--- config.mk ---
export PLATFORM = ihp-sg13g2
export DESIGN_NAME = dpbram_seq_ctrl_flat
export DESIGN_NICKNAME = d
export VERILOG_FILES = /design/src/rtl/dpbram_seq_ctrl_if.sv /design/src/rtl/dpbram_seq_ctrl.sv /design/src/flat_wrapper.sv
export SDC_FILE = /design/constraint.sdc
export NUM_CORES = 1
export LEC_CHECK = 0
export ABC_AREA = 1
export BUFFER_PORTS_ARGS = -buffer_cell sg13g2_buf_2
export CORE_UTILIZATION = 58
export CTS_CLUSTER_DIAMETER = 200
export DETAILED_ROUTE_END_ITERATION = 8
export PLACE_DENSITY_LB_ADDON = 0.15
export SYNTH_ARGS = -nofsm -noshare
export SYNTH_HDL_FRONTEND = slang
export SYNTH_SLANG_ARGS = --single-unit
--- constraint.sdc ---
create_clock -name clk -period 4.2 [get_ports clk]
set_input_delay 0.42 -clock clk [delete_from_list [all_inputs] [get_ports clk]]
set_output_delay 0.42 -clock clk [all_outputs]
set_load 0.1 [all_outputs]
--- src/rtl/dpbram_seq_ctrl_if.sv ---
// -----------------------------------------------------------------------------
// dpbram_seq_ctrl_if
// Bundles the run/done control handshake and both BRAM port buses of the
// dual-port BRAM sequencer.
//   slave  : sequencer side (takes control inputs and qout_b, drives the rest)
//   master : control master + BRAM side (the mirror image)
// Signals
//   i_run, i_stop, i_mode, i_base, i_cnt, i_seed : transfer control
//   o_idle, o_write, o_read, o_done              : status / completion pulse
//   addr_a, en_a, we_a, din_a                    : BRAM port A (write)
//   addr_b, en_b, qout_b                         : BRAM port B (read)
//   o_valid, o_mem_data                          : registered read-back
//   o_err_cnt                                    : only with DPBRAM_CTRL_CHECK_EN
// -----------------------------------------------------------------------------
interface dpbram_seq_ctrl_if #(
   parameter int DATA_WIDTH = 16,
   parameter int ADDR_WIDTH = 7
);
   logic                  i_run;
   logic                  i_stop;
   logic [1:0]            i_mode;
   logic [ADDR_WIDTH-1:0] i_base;
   logic [ADDR_WIDTH:0]   i_cnt;
   logic [DATA_WIDTH-1:0] i_seed;
   logic                  o_idle;
   logic                  o_write;
   logic                  o_read;
   logic                  o_done;
   logic [ADDR_WIDTH-1:0] addr_a;
   logic                  en_a;
   logic                  we_a;
   logic [DATA_WIDTH-1:0] din_a;
   logic [ADDR_WIDTH-1:0] addr_b;
   logic                  en_b;
   logic [DATA_WIDTH-1:0] qout_b;
   logic                  o_valid;
   logic [DATA_WIDTH-1:0] o_mem_data;
`ifdef DPBRAM_CTRL_CHECK_EN
   logic [ADDR_WIDTH:0]   o_err_cnt;
`endif

   modport slave (
      input  i_run, i_stop, i_mode, i_base, i_cnt, i_seed, qout_b,
      output o_idle, o_write, o_read, o_done,
             addr_a, en_a, we_a, din_a, addr_b, en_b,
             o_valid, o_mem_data
`ifdef DPBRAM_CTRL_CHECK_EN
      , output o_err_cnt
`endif
   );

   modport master (
      output i_run, i_stop, i_mode, i_base, i_cnt, i_seed, qout_b,
      input  o_idle, o_write, o_read, o_done,
             addr_a, en_a, we_a, din_a, addr_b, en_b,
             o_valid, o_mem_data
`ifdef DPBRAM_CTRL_CHECK_EN
      , input o_err_cnt
`endif
   );
endinterface

--- src/rtl/dpbram_seq_ctrl.sv ---
// -----------------------------------------------------------------------------
// dpbram_seq_ctrl
// Sequencer for a true dual-port BRAM (1-cycle read latency). Port A writes the
// pattern (seed+idx) over a programmable, wrapping address window; port B then
// reads the window back and the words are presented registered on o_mem_data.
// Ports
//   clk, rst : single rising-edge clock, synchronous active-high reset
//   bus      : dpbram_seq_ctrl_if.slave (control, status, BRAM ports A/B,
//              read-back data)
// Configuration macro
//   DPBRAM_CTRL_CHECK_EN : when defined, every read-back word is compared with
//   the expected pattern and mismatches are counted on o_err_cnt (saturating,
//   cleared when a run is accepted).
// -----------------------------------------------------------------------------
module dpbram_seq_ctrl #(
   parameter int DATA_WIDTH = 16,
   parameter int MEM_SIZE   = 128,
   parameter int ADDR_WIDTH = 7
) (
   input logic               clk,
   input logic               rst,
   dpbram_seq_ctrl_if.slave  bus
);
   localparam int DW = DATA_WIDTH;
   localparam int AW = ADDR_WIDTH;
   localparam logic [AW:0] MEM_WORDS = (AW+1)'(MEM_SIZE);
   localparam logic [AW:0] ONE       = (AW+1)'(1);

   typedef enum logic [2:0] {
      S_IDLE, S_WRITE, S_READ, S_DRAIN, S_DONE
   } state_t;

   state_t        state, state_nxt;
   logic [AW-1:0] base_q;
   logic [AW:0]   cnt_q;
   logic [AW:0]   idx_q;
   logic [DW-1:0] seed_q;
   logic [1:0]    mode_q;
   logic [AW:0]   cnt_clamp;
   logic          last_idx;
   logic          accept;

   // Pattern word for transfer index idx (wraps mod 2^DW naturally).
   function automatic logic [DW-1:0] pattern(input logic [DW-1:0] seed,
                                             input logic [AW:0]   idx);
      return seed + DW'(idx);
   endfunction

   assign cnt_clamp = (bus.i_cnt > MEM_WORDS) ? MEM_WORDS : bus.i_cnt;
   assign last_idx  = (idx_q == cnt_q - ONE);
   assign accept    = (state == S_IDLE) && bus.i_run;

   always_ff @(posedge clk) begin
      if (rst) state <= S_IDLE;
      else     state <= state_nxt;
   end

   always_comb begin
      state_nxt = state;
      case (state)
         S_IDLE:
            if (bus.i_run) begin
               if (cnt_clamp == '0)          state_nxt = S_DONE;
               else if (bus.i_mode == 2'b10) state_nxt = S_READ;
               else                          state_nxt = S_WRITE;
            end
         // A stop while writing leaves no reads in flight, so finish directly.
         S_WRITE:
            if (bus.i_stop)    state_nxt = S_DONE;
            else if (last_idx) state_nxt = (mode_q == 2'b01) ? S_DONE : S_READ;
         // Reads are always outstanding here; DRAIN lets the last one land.
         S_READ:
            if (bus.i_stop || last_idx) state_nxt = S_DRAIN;
         S_DRAIN: state_nxt = S_DONE;
         S_DONE:  state_nxt = S_IDLE;
         default: state_nxt = S_IDLE;
      endcase
   end

   always_comb begin
      bus.o_idle  = 1'b0;
      bus.o_write = 1'b0;
      bus.o_read  = 1'b0;
      bus.o_done  = 1'b0;
      bus.en_a    = 1'b0;
      bus.we_a    = 1'b0;
      bus.addr_a  = '0;
      bus.din_a   = '0;
      bus.en_b    = 1'b0;
      bus.addr_b  = '0;
      case (state)
         S_IDLE:  bus.o_idle = 1'b1;
         S_WRITE: begin
            bus.o_write = 1'b1;
            bus.en_a    = 1'b1;
            bus.we_a    = 1'b1;
            bus.addr_a  = base_q + idx_q[AW-1:0];
            bus.din_a   = pattern(seed_q, idx_q);
         end
         S_READ: begin
            bus.o_read = 1'b1;
            bus.en_b   = 1'b1;
            bus.addr_b = base_q + idx_q[AW-1:0];
         end
         S_DRAIN: bus.o_read = 1'b1;
         S_DONE:  bus.o_done = 1'b1;
         default: ;
      endcase
   end

   // Transfer control registers; idx restarts at 0 for the read phase.
   always_ff @(posedge clk) begin
      if (rst) begin
         cnt_q  <= '0;
         mode_q <= '0;
         idx_q  <= '0;
      end else begin
         if (accept) begin
            cnt_q  <= cnt_clamp;
            mode_q <= bus.i_mode;
         end
         case (state)
            S_WRITE: idx_q <= last_idx ? '0 : idx_q + ONE;
            S_READ:  idx_q <= idx_q + ONE;
            default: idx_q <= '0;
         endcase
      end
   end

   always_ff @(posedge clk) begin
      if (accept) begin
         base_q <= bus.i_base;
         seed_q <= bus.i_seed;
      end
   end

   // ---- stage p1: BRAM read data (qout_b) valid one cycle after en_b ----
   logic          vld_p1;
   logic          vld_p2;
   logic [DW-1:0] mem_data_p2;

   always_ff @(posedge clk) begin
      if (rst) vld_p1 <= 1'b0;
      else     vld_p1 <= (state == S_READ);
   end

   // ---- stage p2: registered read-back output ----
   always_ff @(posedge clk) begin
      if (rst) begin
         vld_p2      <= 1'b0;
         mem_data_p2 <= '0;
      end else begin
         vld_p2 <= vld_p1;
         if (vld_p1) mem_data_p2 <= bus.qout_b;
      end
   end

   assign bus.o_valid    = vld_p2;
   assign bus.o_mem_data = mem_data_p2;

`ifdef DPBRAM_CTRL_CHECK_EN
   logic [AW:0] idx_p1;
   logic [AW:0] err_q;

   function automatic logic [AW:0] sat_inc(input logic [AW:0] v);
      return (v == '1) ? v : v + ONE;
   endfunction

   always_ff @(posedge clk) begin
      idx_p1 <= idx_q;
   end

   // Compare at p1 so the count moves in the same cycle the word appears.
   always_ff @(posedge clk) begin
      if (rst)
         err_q <= '0;
      else if (accept)
         err_q <= '0;
      else if (vld_p1 && (bus.qout_b != pattern(seed_q, idx_p1)))
         err_q <= sat_inc(err_q);
   end

   assign bus.o_err_cnt = err_q;
`endif
endmodule

--- src/flat_wrapper.sv ---
// flat-port wrapper written by rule: the top's interface ports become plain ports
module dpbram_seq_ctrl_flat 
#(
   parameter int DATA_WIDTH = 16,
   parameter int MEM_SIZE   = 128,
   parameter int ADDR_WIDTH = 7
)
  (clk, rst, bus_i_run, bus_i_stop, bus_i_mode, bus_i_base, bus_i_cnt, bus_i_seed, bus_qout_b, bus_o_idle, bus_o_write, bus_o_read, bus_o_done, bus_addr_a, bus_en_a, bus_we_a, bus_din_a, bus_addr_b, bus_en_b, bus_o_valid, bus_o_mem_data);
  dpbram_seq_ctrl_if #(.DATA_WIDTH(DATA_WIDTH), .ADDR_WIDTH(ADDR_WIDTH)) bus_i ();
  input logic clk;
  input logic rst;
  input wire logic [$bits(bus_i.i_run)-1:0] bus_i_run;
  input wire logic [$bits(bus_i.i_stop)-1:0] bus_i_stop;
  input wire logic [$bits(bus_i.i_mode)-1:0] bus_i_mode;
  input wire logic [$bits(bus_i.i_base)-1:0] bus_i_base;
  input wire logic [$bits(bus_i.i_cnt)-1:0] bus_i_cnt;
  input wire logic [$bits(bus_i.i_seed)-1:0] bus_i_seed;
  input wire logic [$bits(bus_i.qout_b)-1:0] bus_qout_b;
  output wire logic [$bits(bus_i.o_idle)-1:0] bus_o_idle;
  output wire logic [$bits(bus_i.o_write)-1:0] bus_o_write;
  output wire logic [$bits(bus_i.o_read)-1:0] bus_o_read;
  output wire logic [$bits(bus_i.o_done)-1:0] bus_o_done;
  output wire logic [$bits(bus_i.addr_a)-1:0] bus_addr_a;
  output wire logic [$bits(bus_i.en_a)-1:0] bus_en_a;
  output wire logic [$bits(bus_i.we_a)-1:0] bus_we_a;
  output wire logic [$bits(bus_i.din_a)-1:0] bus_din_a;
  output wire logic [$bits(bus_i.addr_b)-1:0] bus_addr_b;
  output wire logic [$bits(bus_i.en_b)-1:0] bus_en_b;
  output wire logic [$bits(bus_i.o_valid)-1:0] bus_o_valid;
  output wire logic [$bits(bus_i.o_mem_data)-1:0] bus_o_mem_data;
  assign bus_i.i_run = bus_i_run;
  assign bus_i.i_stop = bus_i_stop;
  assign bus_i.i_mode = bus_i_mode;
  assign bus_i.i_base = bus_i_base;
  assign bus_i.i_cnt = bus_i_cnt;
  assign bus_i.i_seed = bus_i_seed;
  assign bus_i.qout_b = bus_qout_b;
  assign bus_o_idle = bus_i.o_idle;
  assign bus_o_write = bus_i.o_write;
  assign bus_o_read = bus_i.o_read;
  assign bus_o_done = bus_i.o_done;
  assign bus_addr_a = bus_i.addr_a;
  assign bus_en_a = bus_i.en_a;
  assign bus_we_a = bus_i.we_a;
  assign bus_din_a = bus_i.din_a;
  assign bus_addr_b = bus_i.addr_b;
  assign bus_en_b = bus_i.en_b;
  assign bus_o_valid = bus_i.o_valid;
  assign bus_o_mem_data = bus_i.o_mem_data;
  dpbram_seq_ctrl #(.DATA_WIDTH(DATA_WIDTH), .MEM_SIZE(MEM_SIZE), .ADDR_WIDTH(ADDR_WIDTH)) u_core (.clk(clk), .rst(rst), .bus(bus_i));
endmodule
# [Yosys cells after proc, flatten, opt, wreduce, memory -nomap -nowiden]
# Index checks and enable logic that the tools add are counted.
[op_classes] addsub=4 order_cmp=1 n_eq_ne=10 muxes=19 n_reduce_logical=6
[ops] cell="2-to-1 mux 3 bit" n=6
[ops] cell="adder 16 x 8 -> 16 bit" n=1
[ops] cell="2-to-1 mux 16 bit" n=1
[ops] cell="2-to-1 mux 8 bit" n=2
[ops] cell="one-hot mux 8 bit (2 select lines)" n=1
[ops] cell="2-to-1 mux 7 bit" n=2
[ops] cell="one-hot mux 3 bit (4 select lines)" n=1
[ops] cell="adder 8 x 1 -> 8 bit (second input constant)" n=1
[ops] cell="equality test 8 bit" n=1
[ops] cell="greater-than comparator 8 bit (second input constant)" n=1
[ops] cell="zero test 8 bit" n=1
[ops] cell="subtractor 8 x 1 -> 8 bit (second input constant)" n=1
[ops] cell="adder 7 bit" n=1
[ops] cell="equality test 3 x 2 -> 1 bit (second input constant)" n=2
[ops] cell="2-to-1 mux 1 bit" n=5
[ops] cell="equality test 3 x 1 -> 1 bit (second input constant)" n=1
[ops] cell="equality test 3 bit (second input constant)" n=1
[ops] cell="zero test 3 bit" n=1
[ops] cell="!= test 3 x 2 -> 1 bit (second input constant)" n=1
[ops] cell="AND reduction 3 bit" n=1
[ops] cell="equality test 2 x 1 -> 1 bit (second input constant)" n=1
[ops] cell="equality test 2 bit (second input constant)" n=1
[ops] cell="2-to-1 mux 2 bit" n=1
[ops] cell="!= test 2 x 1 -> 1 bit (second input constant)" n=1
[ops] cell="4 further kinds" n=4
[word_totals] ff_bits=62 word_cells=49

# [Logic depth before layout (Yosys ltp)]
# Gate-level depths: netlist of the first run.
[logic_depth] word_depth=6 ltp_mapped=14

# [Worst setup path after synthesis of the first run]
# No wires, ideal clock.
[synth_timing] path_kind="register -> output" start="register u_core.idx_q[0]" end="output bus_din_a[13]" arrival_ns=2.181 path_slack_ns=1.599 stages_incl_launch_ff=14 path_buffers=1 cell_sequence="dfrbpq_1 -> buf_16 -> nand2_2 -> o21ai_1 -> nand2_2 -> nand3_1 -> nand3_1 -> nand2_2 -> nand3_1 -> nand2_2 -> nand3_1 -> nor2_2 -> a21oi_1 -> nor3_1"
[synth_via] elab_chain_cells=2
[synth_rtl] item="from (decl)" line="dpbram_seq_ctrl.sv:36" source="logic [AW:0] idx_q;"
[synth_rtl] item="from (signal assigned)" line="dpbram_seq_ctrl.sv:123" source="S_WRITE: idx_q <= last_idx ? '0 : idx_q + ONE;"
[synth_rtl] item="from (signal assigned)" line="dpbram_seq_ctrl.sv:124" source="S_READ: idx_q <= idx_q + ONE;"
[synth_rtl] item="adder 16 x 8 -> 16 bit" line="dpbram_seq_ctrl.sv:46" source="return seed + DW'(idx);"
[synth_rtl] item="2-to-1 mux 16 bit" line="dpbram_seq_ctrl.sv:91" source="case (state)"
[synth_rtl] item="to (decl)" line="flat_wrapper.sv:26" source="output wire logic [$bits(bus_i.din_a)-1:0] bus_din_a;"
# No other way between the ends.

# [Worst setup path in the final report of the first run]
[layout_timing] start="register u_core.idx_q[1]" end="output bus_din_a[15]"
# Same word-level chain as after synthesis.

==> results.txt, run 1 <==
Post-CTS Setup Inserts: 0
Unique masters post-synth: 28
diodes inserted: 0
gr usage total: 9.36%
kind of critical path: flip-flop to output pin
status: finished, violations left
WL per Instance: 21.1 um
Final Setup Violations: 0
CP arrival: 2.22 ns
H-Tree Depth: 4
Synth warnings: 1
Final TNS setup: 0 ns
vias per cell: 5.23
Buf/Inv on CP: 1
Final ANT Viol Nets: 0
Syn Area/Cell: 15.1 um^2
CTS tree: done
deepest clock path buffer count: 2
Cell Area, Placed: 0.00768 mm^2
Slew Limit Headroom: 88.7%
chip height: 139 um
final WL: 12.8 mm
max-fanout violation count: 1
CTS resizes: 0
Worst Setup End Kind: output pin
CP cell instances: nor2_2 -> o21ai_1 -> nand2_2 -> nand3_1 -> nand3_1 -> nand2_2 -> nand3_1 -> nand2_2 -> nand3_1 -> nor3_2 -> nand2_2 -> nand2b_2 -> nor2b_2 -> buf_2
ratio of cells with drive above 1 in the final layout: 21.9%
Yosys reg bits: 62
Worst-Skew Late Latency: 0.33 ns
Worst Hold Class: primary input to flip-flop
final core utilization: 76.4%
leakage power: 201 nW
crit start category: flip-flop
slowest stage cell, crit path: dfrbpq_1
Seq/Total Area, Yosys: 48.1%
number of antenna violations at the first check in global routing: 0
Fmax achieved: 379 MHz
CTS root buffer: buf_4
# clock sinks: 62
worst hold slack: 0.256 ns
post-layout min period: 2.64 ns
core area: 0.0106 mm^2
P per Cell Area: 339 mW/mm^2
CTS clk-pin slew, worst paths: 0.03 ns
Max-Cap Viols: 0
post-route cell area: 0.00808 mm^2
DR DRC count: 0
IO Count: 107
Area growth, synth to finish: 28.0%
period utilisation layout: 62.8%
Filler Cell Count: 504
row cnt: 27
max-slew violations: 0
post-cts hold buffer count: 0
GPL Wtd Cong: 0.515
Layout Skew: 0.00728 ns
vias in the first global route: 3,248
Well Taps: 0
Num CTS Buffers: 17
Die W: 139 um
initial core utilization: 59.7%
failing checks: fanout limit
critical path fanouts, max: 8
first-pass GRT wire length: 20.4 mm
worst-margin pin slew: 0.284 ns
total vias in the final route: 3,172
VDD IR-drop max: 0.00323 V
Die ar.: 0.0194 mm^2
1st-pass router iterations: 4
GR Overflow Total: 0
Final HPWL DP: 10.6 mm
largest net degree at the start of global routing: 17
IO buf count: 106
Data required, critical path: 3.78 ns
delay of the slowest critical-path stage: 0.31 ns
Cell Area, Synth: 0.00631 mm^2
RSZ-0062 raised after global routing: false
Hold Fails Final Rpt: 0
Largest delay share family, worst path: simple AND/OR/NAND/NOR gates
nets: 660
initial drt markers: 196
Post-Synthesis Cells: 419
-- kinds of logic (layout without fill, tap and decap cells) --
| group | count (synthesis) | after routing | synth area share [%] |
|---|---|---|---|
| multiplexers | 17 | 17 | 4.89 |
| XOR/XNOR | 30 | 30 | 6.90 |
| AND/OR/NAND/NOR | 153 | 153 | 20.2 |
| other | 1 | 62 | 0.115 |
| AO/OA/AOI/OAI | 82 | 82 | 12.1 |
| flip-flops | 62 | 62 | 48.1 |
| buffers and inverters | 74 | 201 | 7.76 |
-- cells in the mapped netlist --
cell / instances / area share [%]
dfrbpq_1: 62 / 48
inv_1: 56 / 4.8
nor2_1: 51 / 5.9
nand2_1: 42 / 4.8
o21ai_1: 38 / 5.5
a21oi_1: 36 / 5.2
xnor2_1: 20 / 4.6
mux2_1: 17 / 4.9
buf_1: 16 / 1.8
nor3_1: 16 / 2.3
nand3_1: 10 / 1.4
xor2_1: 10 / 2.3
nor2b_1: 8 / 1.1
a22oi_1: 7 / 1.2
nand2_2: 5 / 0.86
nand2b_1: 5 / 0.72
and3_1: 4 / 0.80
nor4_1: 3 / 0.52
and2_1: 2 / 0.29
nand4_1: 2 / 0.34
nor2_2: 2 / 0.34
a221oi_1: 1 / 0.23
buf_16: 1 / 0.72
buf_8: 1 / 0.37
nand2b_2: 1 / 0.23
nor2b_2: 1 / 0.20
nor3_2: 1 / 0.26
tiehi: 1 / 0.11
-- per-stage QoR --
stage                     std cells  setup slack [ns]  power (mW)
after floorplan                 480              1.60        2.06
after global placement          588              2.05        2.27
after detailed placement        588              1.95        2.30
after CTS                       607              1.60        2.75
after global routing            607              1.32        2.87
final                           607              1.56        2.74
-- layout by cell type (no fill, tap or decap), types with 3 or more instances in the layout --
cell and n:
buf_1 20, a21oi_1 36, nor2b_1 8, inv_1 58, dfrbpq_1 62, nand2b_1 5
nand2_1 42, mux2_1 17, buf_8 16, nor3_1 16, nor4_1 3, and3_1 4
nand2_2 5, o21ai_1 38, xnor2_1 20, xor2_1 10, tiehi 62, a22oi_1 7
nand3_1 10, buf_2 106, nor2_1 51
-- final cells by class --
cell class	count	area [um^2]	share of cell area, %
flip-flops and latches	62	3040	37.6
multi-input cells	282	2780	34.4
repair buffers	126	1110	13.7
tie cells	62	450	5.57
clock buffers	17	392	4.85
inverters	56	305	3.77
clock inverters	2	10.9	0.135
-- final timing paths --
check / from / endpoint / slack, ns / cells past startpoint
setup reg to reg: u_core.cnt_q[1]$_SDFFE_PP0P_ / u_core.idx_q[0]$_SDFF_PP0_ / 2.55 / 11
hold / removal: bus_i_seed[6] / u_core.seed_q[6]$_DFFE_PP_ / 0.26 / 3
hold reg to reg: u_core.bus.o_mem_data[8]$_SDFFE_PP0P_ / u_core.bus.o_mem_data[8]$_SDFFE_PP0P_ / 0.33 / 2
setup / recovery: u_core.idx_q[1]$_SDFF_PP0_ / bus_din_a[15] / 1.56 / 14
-- worst min-delay path: cells and delay by family --
family	cells	cell delay (ns)
AOI/OAI and AO/OA	1	0.04
buffers and inverters	1	0.06
and+or+nand+nor	1	0.04
-- power breakdown --
part | switching (mW) | total, mW | internal, mW
sequential | 0.0791 | 1.12 | 1.04
combinational | 0.858 | 1.17 | 0.313
clock | 0.163 | 0.450 | 0.288
-- metal layers --
| metal | wire (um) | up-vias | global-route usage, % | part of all wire (%) |
|---|---|---|---|---|
| Metal1 | - | 1715 | - | - |
| Metal2 | 7230 | 1383 | 25.0 | 56 |
| Metal3 | 5270 | 72 | 13.7 | 41 |
| Metal4 | 291 | 2 | 0.0721 | 2.3 |
| Metal5 | 7 | - | 0 | 0.055 |
-- sequential cells by signal, indices dropped and copies added (netlist names) --
signal	flops
u_core.bus.o_mem_data	16
u_core.seed_q	16
u_core.cnt_q	8
u_core.idx_q	8
u_core.base_q	7
u_core.state	3
u_core.mode_q	2
u_core.bus.o_valid	1
u_core.vld_p1	1
Power figures use the tool's default switching activity.
==> run 2: changes to the inputs <==
Settings changed: CORE_UTILIZATION 58 to 48.
Clock period 4.2 ns to 2.3 ns, I/O delays scaled along.
==> run 2 against run 1 <==
Net effect: the flow still finishes with violations (fanout limit); die area grew 15%; clock power grew 85%; worst hold slack lost 0.19 ns; critical path type unchanged.
==> results.txt, run 2 (synthesis gave the netlist of run 1 again) <==
status: finished, violations left
failing checks: fanout limit
diodes inserted: 0
number of antenna violations at the first check in global routing: 0
gr usage total: 8.05%
most frequent cells in the layout: 102 x buf_2, 62 x tiehi, 58 x inv_1, 57 x dfrbpq_1, 50 x nor2_1
reg2reg setup slack: 0.62 ns
kind of critical path: flip-flop to output pin
final core utilization: 66.0%
delay of the slowest critical-path stage: 0.21 ns
DR WL Metal3: 5.90 mm
vias in the first global route: 3,261
VDD IR-drop max: 0.00850 V
Hold Fails Final Rpt: 0
Fmax achieved: 455 MHz
CP cell instances: nor2_2 -> o21ai_1 -> nand2_2 -> nand3_1 -> nand3_1 -> nand2_2 -> nand3_1 -> nand2_2 -> nand3_1 -> nor3_2 -> nand2_2 -> nand2b_2 -> nor2b_2 -> buf_8
initial core utilization: 50.4%
R2R cell count: 11
hold path depth: 3
worst-margin pin slew: 0.342 ns
Metal4 Wirelength: 131 um
deepest clock path buffer count: 2
DR DRC count: 0
nets: 674
1st-pass router iterations: 4
Place WS: 0.252 ns
period utilisation layout: 95.5%
CTS root buffer: buf_4
# clock sinks: 62
Slew Limit Headroom: 86.4%
WL per Instance: 21.3 um
Layout Skew: 0.00273 ns
Cell Area, Placed: 0.00769 mm^2
Inst Count DP: 587
vias per cell: 5.07
max-fanout violation count: 1
most common cell after layout, fill and taps aside: buf_2
crit start category: flip-flop
largest net degree at the start of global routing: 17
total vias in the final route: 3,147
RSZ-0062 raised after global routing: true
row cnt: 29
Area growth, synth to finish: 31.0%
final worst slack: 0.103 ns
max-slew violations: 0
Max-Cap Viols: 0
Metal2 Routed Length: 7.22 mm
hold path endpoint: u_core.bus.o_mem_data[5]$_SDFFE_PP0P_
CP arrival: 1.97 ns
Die ar.: 0.0224 mm^2
Worst-Skew Late Latency: 0.33 ns
chip height: 150 um
CTS clk-pin slew, worst paths: 0.03 ns
Data required, critical path: 2.07 ns
Num CTS Buffers: 17
CTS tree: done
core area: 0.0125 mm^2
worst hold slack: 0.0680 ns
IO buf count: 106
Final HPWL DP: 10.6 mm
ratio of cells with drive above 1 in the final layout: 22.7%
GPL Wtd Cong: 0.510
Die W: 150 um
Final ANT Viol Nets: 0
Worst Hold Class: primary input to flip-flop
post-layout min period: 2.20 ns
final WL: 13.3 mm
final instance count without filler cells: 621
IO Count: 107
RR Endpoint: u_core.idx_q[0]$_SDFF_PP0_
post-cts hold buffer count: 0
P per Cell Area: 615 mW/mm^2
initial drt markers: 132
Worst Setup End Kind: output pin
H-Tree Depth: 4
post-route cell area: 0.00827 mm^2
worst r2r src: u_core.cnt_q[1]$_SDFFE_PP0P_
Final Setup Violations: 0
slowest stage cell, crit path: dfrbpq_2
Well Taps: 0
leakage power: 307 nW
GR Overflow Total: 0
Hold Startpoint: bus_qout_b[5]
critical path fanouts, max: 5
first-pass GRT wire length: 20.3 mm
==> run 2: power breakdown <==
group          switching (mW)  internal, mW
Combinational            1.58         0.612
Clock                   0.307         0.525
Sequential              0.148          1.90
Total                    2.04          3.04
==> run 2: final cells by class <==
class,count,area (um^2)
inverter,56,305
timing repair buffer,140,1270
tie,62,450
multi-input combinational,282,2800
fill,688,4260
clock buffer,17,392
sequential,62,3050
clock inverter,2,10.9
==> run 2: metal layers <==
metal	track usage (%)	part of all wire [%]	up-vias
Metal5	0	0	-
Metal4	0.0206	0.99	0
Metal3	13.1	44	26
Metal2	19.9	55	1375
Metal1	-	-	1746
==> run 2: what timing repair did <==
action,CTS,global route
setup buffers,0,15
setup endpoints to repair,5,6
pin swaps,0,5
resized for setup,4,9
==> run 2: how the worst max path moves through the flow <==
stage,start,to,slack (ns),cells past startpoint
final,u_core.idx_q[1]$_SDFF_PP0_,bus_din_a[15],0.10,14
after global routing,u_core.idx_q[1]$_SDFF_PP0_,bus_din_a[15],-0.06,14
after CTS,u_core.idx_q[1]$_SDFF_PP0_,bus_din_a[12],0.01,14
after detailed placement,u_core.idx_q[1]$_SDFF_PP0_,bus_din_a[15],0.25,14
after global placement,u_core.idx_q[1]$_SDFF_PP0_,bus_din_a[15],0.33,14
after floorplan,u_core.state[2]$_SDFFE_PP0P_,u_core.cnt_q[1]$_SDFFE_PP0P_,0.08,8
==> run 2: worst max-delay path: cells and delay by family (launching register included) <==
family,cells,cell delay [ns]
AOI/OAI and AO/OA,1,0.15
and+or+nand+nor,12,1.16
buffers and inverters,1,0.12
DFF,1,0.21
==> run 2: metrics by stage <==
step / total power, mW / setup TNS, ns
CTS: 5.06 / 0
global route: 5.32 / -0.168
global placement: 4.17 / 0
detailed placement: 4.21 / 0
floorplan: 3.77 / 0
finish: 5.08 / 0
==> run 3: changes to the inputs <==
Settings changed: CORE_UTILIZATION 48 to 35.
==> run 3 against run 2 <==
Net effect: the run still ends with fanout limit unresolved; worst hold slack got worse by 0.00082 ns; combinational power about the same; sequential share of layout area is 0.13 points higher; clock skew up 0.0022 ns; clock-buffer cell count did not move.
==> results.txt, run 3 (synthesis gave the netlist of run 1 again) <==
max-fanout violation count: 1
IO buf count: 106
initial core utilization: 35.6%
Worst Setup End Kind: output pin
period utilisation layout: 95.2%
Worst-Skew Late Latency: 0.33 ns
number of antenna violations at the first check in global routing: 0
WL per Instance: 21.7 um
leakage power: 626 nW
R2R cell count: 11
CTS root buffer: buf_4
post-cts hold buffer count: 0
Largest delay share family, worst path: simple AND/OR/NAND/NOR gates
CP arrival: 1.96 ns
vias per cell: 5.00
RR Endpoint: u_core.idx_q[0]$_SDFF_PP0_
Data required, critical path: 2.07 ns
diodes inserted: 0
P per Cell Area: 616 mW/mm^2
NetSw: 2.04 mW
Buf/Inv on CP: 1
Max-Cap Viols: 0
Worst Hold Class: primary input to flip-flop
1st-pass router iterations: 4
Metal4 Wirelength: 102 um
first-pass GRT wire length: 20.4 mm
IO Count: 107
Area growth, synth to finish: 30.4%
Final ANT Viol Nets: 0
H-Tree Depth: 4
row cnt: 35
Die ar.: 0.0287 mm^2
Well Taps: 0
max-slew violations: 0
Flop pwr share: 40.4%
deepest clock path buffer count: 2
delay of the slowest critical-path stage: 0.20 ns
initial drt markers: 119
CP cell instances: nand2_2 -> o21ai_1 -> nand2_2 -> nand3_1 -> nand3_1 -> nand2_2 -> nand3_1 -> nand2_2 -> nand3_1 -> nor2_2 -> and2_1 -> nor2_1 -> nor2b_1 -> buf_8
Layout Skew: 0.00490 ns
CTS tree: done
hold path endpoint: u_core.bus.o_mem_data[13]$_SDFFE_PP0P_
chip height: 169 um
Metal2 Routed Length: 7.06 mm
worst-margin pin slew: 0.433 ns
kind of critical path: flip-flop to output pin
Die W: 169 um
final WL: 13.5 mm
total vias in the final route: 3,095
worst r2r src: u_core.cnt_q[1]$_SDFFE_PP0P_
gr usage total: 6.44%
Hold Startpoint: bus_qout_b[13]
Num CTS Buffers: 17
final core utilization: 46.5%
slowest stage cell, crit path: dfrbpq_2
Final HPWL DP: 10.8 mm
VDD IR-drop max: 0.00444 V
power consumption: 5.07 mW
core area: 0.0177 mm^2
failing checks: fanout limit
Fmax achieved: 457 MHz
post-layout min period: 2.19 ns
# clock sinks: 62
ratio of cells with drive above 1 in the final layout: 22.6%
RSZ-0062 raised after global routing: true
Hold Fails Final Rpt: 0
critical path fanouts, max: 5
largest net degree at the start of global routing: 17
GPL Wtd Cong: 0.542
DR WL Metal3: 6.29 mm
Slew Limit Headroom: 82.7%
Final Setup Violations: 0
GR Overflow Total: 0
crit start category: flip-flop
status: finished, violations left
nets: 672
reg2reg setup slack: 0.59 ns
CTS clk-pin slew, worst paths: 0.03 ns
cell internal pwr: 3.03 mW
Logic pwr share: 43.0%
Clk pwr share: 16.6%
Net Sw Frac: 40.2%
vias in the first global route: 3,244
hold path depth: 3
DR DRC count: 0
most frequent cells in the layout: 102 x buf_2, 62 x tiehi, 58 x inv_1, 58 x dfrbpq_1, 50 x nor2_1
most common cell after layout, fill and taps aside: buf_2
==> run 3: changes by cell type in the layout (fill, tap and decap cells not counted), sizes merged <==
cell,change
buf,-2
==> run 3: worst max path at each step <==
| stage | startpoint | to | slack [ns] | cells after the start |
|---|---|---|---|---|
| after floorplan | u_core.state[2]$_SDFFE_PP0P_ | u_core.cnt_q[1]$_SDFFE_PP0P_ | 0.08 | 8 |
| after global placement | u_core.idx_q[1]$_SDFF_PP0_ | bus_din_a[15] | 0.31 | 14 |
| after detailed placement | u_core.idx_q[1]$_SDFF_PP0_ | bus_din_a[15] | 0.24 | 14 |
| after CTS | u_core.idx_q[1]$_SDFF_PP0_ | bus_din_a[15] | 0.005 | 14 |
| after global routing | u_core.seed_q[0]$_DFFE_PP_ | bus_din_a[12] | -0.04 | 14 |
| final | u_core.seed_q[0]$_DFFE_PP_ | bus_din_a[12] | 0.11 | 14 |
==> run 3: metrics by stage <==
step / cells / setup WS [ns] / cell area (um^2) / hold WS [ns] / TNS (ns)
2_1_floorplan: 480 / 0.0826 / 6770 / 0.291 / 0
3_3_place_gp: 587 / 0.309 / 7690 / 0.311 / 0
3_5_place_dp: 587 / 0.242 / 7690 / 0.314 / 0
4_1_cts: 606 / 0.00548 / 8100 / 0.0512 / 0
5_1_grt: 619 / -0.0385 / 8230 / 0.0348 / -0.0870
6_report: 619 / 0.110 / 8230 / 0.0672 / 0
==> run 3: tightest hold or removal path: stages <==
cell and delay [ns]:
buf_2 0.06, inv_1 0.03, a21oi_1 0.05
==> run 3: repair_timing <==
action / CTS / global route
setup buffers: 0 / 13
pin swaps: 0 / 5
resized for setup: 3 / 7
endpoints found under the setup margin: 5 / 6
==> run 3: final cells by class <==
class | instances | area [um^2]
sequential | 62 | 3040
inverter | 56 | 305
multi-input combinational | 282 | 2800
fill | 1123 | 9490
clock buffer | 17 | 392
timing repair buffer | 138 | 1230
clock inverter | 2 | 10.9
tie | 62 | 450
==> run 3: routing by layer <==
metal,track usage (%),share of wire (%),vias to the layer above
Metal5,0,0,-
Metal4,0,0.76,0
Metal3,10.9,47,32
Metal2,15.3,52,1319
Metal1,-,-,1744
==> run 3: power groups by stage <==
stage / clock [mW] / combinational, mW / sequential [mW]
after floorplan: 0 / 1.55 / 2.22
after global placement: 0 / 2.13 / 2.05
after detailed placement: 0 / 2.15 / 2.07
after CTS: 0.868 / 2.16 / 2.05
after global routing: 0.926 / 2.32 / 2.08
final: 0.842 / 2.18 / 2.05
